**src/rtl/lcplc_ctrl_pkg.sv**
```systemverilog
// Shared types and helpers for the LCPLC band-level control logic.
package lcplc_ctrl_pkg;

  typedef enum logic [1:0] {FILL, WAIT, HDR, DRAIN} seq_state_t;

  // Header layout: {band index, d_flag}
  localparam int HDR_FLAG_POS = 0;
  localparam int HDR_BAND_POS = 1;

  function automatic int band_idx_width(input int bands);
    return (bands > 1) ? $clog2(bands) : 1;
  endfunction

endpackage

```
**src/rtl/merr_band_buffer.sv**
```systemverilog
// One band-block of mapped errors: simple dual-port RAM whose registered read
// lands in an output holding register, so data stays put under backpressure.
module merr_band_buffer #(
  parameter int WIDTH     = 19,
  parameter int DEPTH_LOG = 8
) (
  input  logic             clk,
  input  logic             rst,
  input  logic             clr,
  input  logic             wr_en,
  input  logic [WIDTH-1:0] wr_data,
  input  logic             rd_en,
  input  logic             rd_last,
  output logic             out_valid,
  output logic [WIDTH-1:0] out_data,
  output logic             out_last,
  input  logic             out_ready
);

  localparam int DEPTH = 1 << DEPTH_LOG;

  logic [WIDTH-1:0]     mem [0:DEPTH-1];
  logic [DEPTH_LOG-1:0] wr_ptr;
  logic [DEPTH_LOG-1:0] rd_ptr;

  always_ff @(posedge clk) begin
    if (wr_en) mem[wr_ptr] <= wr_data;
  end

  // read only when the holding register is empty or being consumed
  always_ff @(posedge clk) begin
    if (rd_en) begin
      out_data <= mem[rd_ptr];
      out_last <= rd_last;
    end
  end

  always_ff @(posedge clk or negedge rst) begin
    if (!rst) begin
      wr_ptr    <= '0;
      rd_ptr    <= '0;
      out_valid <= 1'b0;
    end else if (clr) begin
      wr_ptr    <= '0;
      rd_ptr    <= '0;
      out_valid <= 1'b0;
    end else begin
      if (wr_en) wr_ptr <= wr_ptr + 1'b1;
      if (rd_en) begin
        rd_ptr    <= rd_ptr + 1'b1;
        out_valid <= 1'b1;
      end else if (out_ready) begin
        out_valid <= 1'b0;
      end
    end
  end

endmodule

```
**src/rtl/error_calc_sequencer.sv**
```systemverilog
// Band-level controller around error_calc: admits one band-block, buffers its
// mapped errors, then emits a header and forwards or discards the band.
module error_calc_sequencer
  import lcplc_ctrl_pkg::*;
#(
  parameter int BANDS          = 224,
  parameter int DATA_WIDTH     = 16,
  parameter int BLOCK_SIZE_LOG = 8
) (
  input  logic                                 clk,
  input  logic                                 rst,
  input  logic                                 x_in_valid,
  output logic                                 x_in_ready,
  input  logic [DATA_WIDTH-1:0]                x_in_data,
  output logic                                 x_out_valid,
  input  logic                                 x_out_ready,
  output logic [DATA_WIDTH-1:0]                x_out_data,
  output logic                                 first_band,
  input  logic                                 merr_in_valid,
  output logic                                 merr_in_ready,
  input  logic [DATA_WIDTH+2:0]                merr_in_data,
  input  logic                                 d_flag_valid,
  output logic                                 d_flag_ready,
  input  logic                                 d_flag_data,
  output logic                                 hdr_valid,
  input  logic                                 hdr_ready,
  output logic [band_idx_width(BANDS):0]       hdr_data,
  output logic                                 merr_out_valid,
  input  logic                                 merr_out_ready,
  output logic [DATA_WIDTH+2:0]                merr_out_data,
  output logic                                 merr_out_last
);

  localparam int              BW        = band_idx_width(BANDS);
  localparam int              CW        = BLOCK_SIZE_LOG + 1;
  localparam logic [CW-1:0]   BLOCK     = CW'(1 << BLOCK_SIZE_LOG);
  localparam logic [CW-1:0]   BLOCK_M1  = CW'((1 << BLOCK_SIZE_LOG) - 1);
  localparam logic [BW-1:0]   LAST_BAND = BW'(BANDS - 1);

  seq_state_t    state;
  logic [CW-1:0] x_cnt, wr_cnt, rd_cnt;
  logic [BW-1:0] band;
  logic          flag;
  logic          first_band_q;

  logic gate_open, x_hs, merr_hs, dflag_hs, hdr_hs, out_hs;
  logic advance, rd_go, rd_en;

  // rst is folded in so every ready reads 0 while reset is held
  assign gate_open     = rst && (state == FILL) && (x_cnt < BLOCK);
  assign x_out_valid   = x_in_valid & gate_open;
  assign x_in_ready    = x_out_ready & gate_open;
  assign x_out_data    = x_in_data;
  assign merr_in_ready = rst && (state == FILL) && (wr_cnt < BLOCK);
  assign d_flag_ready  = (state == WAIT);
  assign hdr_valid     = (state == HDR);
  assign first_band    = first_band_q;

  always_comb begin
    hdr_data               = '0;
    hdr_data[HDR_FLAG_POS] = flag;
    hdr_data[HDR_BAND_POS +: BW] = band;
  end

  assign x_hs     = x_in_valid & x_in_ready;
  assign merr_hs  = merr_in_valid & merr_in_ready;
  assign dflag_hs = d_flag_valid & d_flag_ready;
  assign hdr_hs   = hdr_valid & hdr_ready;
  assign out_hs   = merr_out_valid & merr_out_ready;

  assign advance = (hdr_hs && !flag) || (out_hs && merr_out_last);
  // reading starts on the header handshake so data shows one cycle later
  assign rd_go   = (state == DRAIN) || (hdr_hs && flag);
  assign rd_en   = rd_go && (rd_cnt < BLOCK) && (!merr_out_valid || merr_out_ready);

  always_ff @(posedge clk or negedge rst) begin
    if (!rst) begin
      state        <= FILL;
      x_cnt        <= '0;
      wr_cnt       <= '0;
      rd_cnt       <= '0;
      band         <= '0;
      flag         <= 1'b0;
      first_band_q <= 1'b1;
    end else begin
      if (x_hs)    x_cnt  <= x_cnt + 1'b1;
      if (merr_hs) wr_cnt <= wr_cnt + 1'b1;
      if (rd_en)   rd_cnt <= rd_cnt + 1'b1;
      case (state)
        FILL:    if (merr_hs && (wr_cnt == BLOCK_M1)) state <= WAIT;
        WAIT:    if (dflag_hs) begin
                   flag  <= d_flag_data;
                   state <= HDR;
                 end
        HDR:     if (hdr_hs) state <= flag ? DRAIN : FILL;
        DRAIN:   if (out_hs && merr_out_last) state <= FILL;
        default: state <= FILL;
      endcase
      if (advance) begin
        x_cnt        <= '0;
        wr_cnt       <= '0;
        rd_cnt       <= '0;
        band         <= (band == LAST_BAND) ? '0 : band + 1'b1;
        first_band_q <= (band == LAST_BAND);
      end
    end
  end

  merr_band_buffer #(
    .WIDTH     (DATA_WIDTH + 3),
    .DEPTH_LOG (BLOCK_SIZE_LOG)
  ) u_buf (
    .clk       (clk),
    .rst       (rst),
    .clr       (advance),
    .wr_en     (merr_hs),
    .wr_data   (merr_in_data),
    .rd_en     (rd_en),
    .rd_last   (rd_cnt == BLOCK_M1),
    .out_valid (merr_out_valid),
    .out_data  (merr_out_data),
    .out_last  (merr_out_last),
    .out_ready (merr_out_ready)
  );

endmodule
```
**config.mk**
```make
export PLATFORM = ihp-sg13g2
export DESIGN_NAME = error_calc_sequencer
export DESIGN_NICKNAME = d
export VERILOG_FILES = /design/src/rtl/lcplc_ctrl_pkg.sv /design/src/rtl/merr_band_buffer.sv /design/src/rtl/error_calc_sequencer.sv
export SDC_FILE = /design/constraint.sdc
export NUM_CORES = 2
export LEC_CHECK = 0
export BUFFER_PORTS_ARGS = -buffer_cell sg13g2_buf_2
export CAP_MARGIN = 20
export CORE_UTILIZATION = 35
export CTS_BUF_LIST = sg13g2_buf_4
export DETAILED_ROUTE_END_ITERATION = 12
export GPL_TIMING_DRIVEN = 0
export SETUP_SLACK_MARGIN = 0.15
export SLEW_MARGIN = 30
export SYNTH_ARGS = -nofsm -noshare
export SYNTH_HDL_FRONTEND = slang
export SYNTH_MEMORY_MAX_BITS = 65536
export SYNTH_SLANG_ARGS = --single-unit
```
**constraint.sdc**
```tcl
create_clock -name clk -period 4.19 [get_ports clk]
set_input_delay 0.419 -clock clk [delete_from_list [all_inputs] [get_ports clk]]
set_output_delay 0.419 -clock clk [all_outputs]
set_load 0.02 [all_outputs]
```
After elaboration in Yosys (flattened, before gate mapping). Memory sizes are Yosys's and may differ from the RTL's. A register that Yosys moved wholly into a read port is not among the register bits. Index checks and enable logic that the tools add are counted.

Bits in writable memories: 4864. Flip-flop bits (word level): 57. Memories: 1.

Memories: u_buf.mem (depth 256, width 19, rd ports 1, clocked after memory_dff 1, write ports 1, line merr_band_buffer.sv:22) `logic [WIDTH-1:0] mem [0:DEPTH-1];`.

$lt $le $gt $ge: 3. Reductions and logical operators: 21. Add/sub/neg operators: 6. Muxes and demuxes: 22. Equality and inequality tests: 10. Bitwise gates (word level): 7.

Operators with widths (count): $mux W9 (6); $mux W8 (5); $add A9 B1 Y9 const B (3); $lt A9 B9 Y1 const B (3); $add A8 B1 Y8 const B (3); $eq A9 B8 Y1 const B (2); $mux W2 (5); $logic_and A1 B1 Y1 (9); $eq A8 B8 Y1 const B (1); $pmux W2 S4 (1); $and A1 B1 Y1 (7); $ne A2 B1 Y1 const B (3); $reduce_bool A2 Y1 (3); $mux W1 (5); $eq A2 B2 Y1 const B (2); $reduce_and A4 Y1 (1); $logic_or A1 B1 Y1 (3); $reduce_bool A3 Y1 (1); $eq A2 B1 Y1 const B (1); $logic_not A1 Y1 (2); $logic_not A2 Y1 (1); $ne A2 B2 Y1 const B (1); $reduce_and A2 Y1 (1).

Logic depth before layout (Yosys ltp).
Depth after elaboration: 8. Mapped depth: 14.

By module. Synthesis repeated with hierarchy kept, for this count alone.

Cells, all modules: 14912. Area, all modules: 424872.3 µm².

Modules (own cells, without submodules): merr_band_buffer (area an instance 421024.0 µm², instances 1, cells each 14680); error_calc_sequencer (area an instance 3848.3 µm², instances 1, cells each 232).

Worst setup path after synthesis. Ideal clock, no wire load.

Path type: in2reg. From: input rst. To: memory u_buf.mem[192][10]. Buffers on the path: 7. Data required time: 4.068 ns. Stages on the path: 14. Path slack: 2.231 ns. Data arrival time: 1.836 ns. Path through: inv_1 nor4_2 and2_1 buf_8 buf_16 and3_2 buf_8 nand2_2 buf_4 buf_8 nor2_2 buf_8 buf_16 mux2_1.

Word-level cells in the longest chain between the ends: 5.

Ends and longest elaborated chain: start, declared (line error_calc_sequencer.sv:11) `input logic rst,`; $logic_and A1 B1 Y1 (2 in series) (line error_calc_sequencer.sv:54) `assign merr_in_ready = rst && (state == FILL) && (wr_cnt < BLOCK);`; net merr_in_ready (line error_calc_sequencer.sv:20) `output logic merr_in_ready,`; $and A1 B1 Y1 (line error_calc_sequencer.sv:66) `assign merr_hs = merr_in_valid & merr_in_ready;`; $mux W1 (line merr_band_buffer.sv:27) `if (wr_en) mem[wr_ptr] <= wr_data;`; $mux W1 (not written as such) (line merr_band_buffer.sv:27); end, declared (line merr_band_buffer.sv:22).

The timed path passes the listed nets, and every way through them passes these cells.

==> flow_metrics.py <==
metrics = {
    "sta": {
        "finalCritPeriodShare_pct": 104,
        "setup_tns_ns": -0.736,
        "max_freq_mhz": 229,
        "setup_violations": 7,
        "hold_violations": 0,
        "setup_ws_ns": -0.180,
        "rsz0062_at_grt": "true",
        "drv_slew": 0,
        "relSlewSlack_pct": 51.0,
        "drv_fanout": 33,
        "worst_pin_slew_ns": 1.23,
        "skew_ns": 0.0570,
        "fin_crit_ns": 4.37,
    },
    "power": {
        "power_density_nw_per_um2": 285,
        "vdd_drop_max_uv": 20200,
        "p_leak_nw": 47500,
    },
    "die": {
        "row_count": 291,
        "start_util_pct": 35.2,
        "die-area_um2": 1300000,
        "chipHeight_um": 1140,
        "nWellTaps": 0,
        "core_um2": 1210000,
        "die_x_um": 1140,
        "ios": 96,
    },
    "layout": {
        "final_common_cell": "mux2_1",
        "seq_area_um2": 242000,
        "nFillCells": 69900,
        "syn_to_final_growth_pct": 18.1,
        "drive_above_1_share_pct": 12.7,
        "multiInputGateArea_um2": 160000,
        "layout.nets": 23500,
        "mostFrequentLayoutCells": "mux2_1 (5050), dfrbpq_1 (4940), tiehi (4884)",
    },
    "outcome": {
        "status": "complete, but fails checks",
        "violations": "max-fanout violations, negative setup slack",
    },
    "placement": {
        "routabilityCongestion": 0.640,
        "hpwl_um": 1790000,
        "place.port_buffers": 60,
        "dp_worst_setup_slack_ns": -3.00,
    },
    "logic_synthesis": {
        "synthCells": 15600,
        "ys_seq_area_share_pct": 56.6,
        "synth_seq_cells": 4940,
        "ys_types": 38,
        "syn_area_per_cell_um2": 27.3,
        "synth.cell_area_um2": 427000,
        "synth_flop_cell": "dfrbpq_1",
        "yosys_warnings": 1,
    },
    "route": {
        "drc": 0,
        "ant_nets": 0,
        "viasPerCell": 7.97,
        "dr_total_vias": 193000,
        "drtPass1Iterations": 11,
        "drt-initial-drc-count": 38000,
        "detail_route.wl_per_cell_um": 87.4,
        "wirelength_um": 2110000,
    },
    "hold_path": {
        "hold_class": "primary input to flip-flop",
    },
    "clock_network": {
        "cts_root_buf": "buf_4",
        "clockBufferDepth": 5,
        "clk_pin_slew_ns": 0.05,
        "cts_buffers": 1069,
        "htree_levels": 7,
        "clkLatencyLatePin_ns": 1.05,
        "clock_sinks": 4940,
        "cts_tree": "done",
    },
    "worst_setup_path": {
        "path_max_fanout": 12,
        "crit_slowest_cell": "a221oi_1",
        "max_stage_delay_ns": 0.74,
        "cp-start-kind": "flip-flop",
        "cp.required_ns": 5.04,
        "worstSetupPathType": "flip-flop to flip-flop",
        "worstPathArrival_ns": 5.22,
        "critical_path_buf_inv_count": 9,
        "end_kind": "flip-flop",
        "cpMostUsedCell": "buf_2",
        "crit_chain": "buf_2 > buf_4 > buf_2 > buf_2 > buf_4 > buf_2 > buf_4 > buf_2 > buf_2 > nand2_2 > a221oi_1 > a21oi_1 > a221oi_1",
        "cp_top_family": "buffers and inverters",
    },
    "grt": {
        "grt_pass1_vias": 166000,
        "grt_pass1_wl_um": 2520000,
        "grt_start_max_net_pins": 17,
        "gr-total-overflow": 0,
        "grtUsageTotal_pct": 20.0,
        "antenna_found_initial": 194,
    },
    "job": {
        "drv_cap": 0,
    },
}
[area by class of cell]
type                    count  area share [%]
plain buffers            1759            5.29
multi-input cells        8904            31.6
tie cells                4884            7.02
flip-flops and latches   4940            48.0
repair buffers           1897            4.12
clock buffers            1093            3.14
clock inverters           468           0.558
diodes                    221           0.238
inverters                  33          0.0360
[tightest hold or removal path, delay by kind of cell]
kind | cells | cell delay (ns)
buffers and inverters | 3 | 0.53
and+or+nand+nor | 3 | 0.18
xor gates and xnor gates | 1 | 0.08
[Yosys cell counts, types with 39 or more instances]
cell type,number,share of area [%]
a21oi_1,136,0.29
a221oi_1,153,0.52
a22oi_1,73,0.19
and2_1,45,0.096
buf_1,677,1.2
buf_16,72,0.76
buf_2,198,0.42
buf_4,393,1.3
buf_8,422,2.3
dfrbpq_1,4940,57
mux2_1,5051,21
mux4_1,1108,9.9
nand2_1,453,0.77
nand2_2,65,0.17
nand2b_1,418,0.89
nand3_1,342,0.73
nand4_1,97,0.25
nor2_1,271,0.46
nor2_2,51,0.13
nor2b_1,39,0.083
nor3_1,75,0.16
o21ai_1,361,0.77
[path summary, 6_finish.rpt]
check	start	endpoint	slack, ns	cells after the start
setup / recovery	u_buf.rd_ptr[5]	u_buf.out_data[0]	-0.18	13
hold / removal	x_out_ready	x_cnt[2]	0.23	7
setup reg to reg	u_buf.rd_ptr[5]	u_buf.out_data[0]	-0.18	13
hold reg to reg	rd_cnt[8]	rd_cnt[8]	0.30	2
max in group asynchronous	rst	band[7]	3.09	7
min in group asynchronous	rst	u_buf.wr_ptr[6]	0.30	4
[cell families (layout without fill, tap and decap cells)]
family	Yosys count	in the layout	share of synthesized area [%]
AO/OA/AOI/OAI	753	753	1.85
XOR/XNOR	42	42	0.143
buffers and inverters	1795	5250	6.04
flip-flops	4940	4940	56.6
multiplexers	6159	6159	31.3
other	1	5105	0.00170
AND/OR/NAND/NOR	1950	1950	3.99
[sequential cells by signal (all words and copies together) (netlist names), 2 cells and up]
signal,flops
u_buf.wr_ptr,8
band,8
u_buf.mem,4864
u_buf.out_data,19
rd_cnt,9
state,2
x_cnt,9
wr_cnt,9
u_buf.rd_ptr,8
[power by group]
part | internal, mW | switching, mW
registers | 64.7 | 0.490
clock network | 10.0 | 13.2
logic | 18.5 | 37.0
total | 93.2 | 50.7
[timing repair]
item,in CTS,in global routing
hold buffers,30,4
resized for setup,400,84
setup buffers,17,0
endpoints found under the setup margin,119,99
hold endpoints to repair,120,11
pin swaps,41,27
[per-layer routing]
layer	routed length [µm]	track usage [%]	vias up	part of all wire (%)
Metal2	702000	36.4	93600	33
Metal5	107000	1.98	-	5.0
Metal3	968000	35.2	20800	46
Metal4	338000	6.91	4783	16
Metal1	-	-	73800	-
[metrics by stage]
stage	hold WS, ns	total power [mW]	area [µm²]	cells	util (%)
final	0.229	144	505000	24200	41.5
after global routing	0.00354	142	504000	24000	41.5
after CTS	0.00908	139	503000	24000	41.4
after detailed placement	0.283	118	482000	22500	39.7
after global placement	0.284	110	463000	20600	38.1
after floorplan	0.262	85.4	463000	20500	-
(Power assumes the default switching activity.)
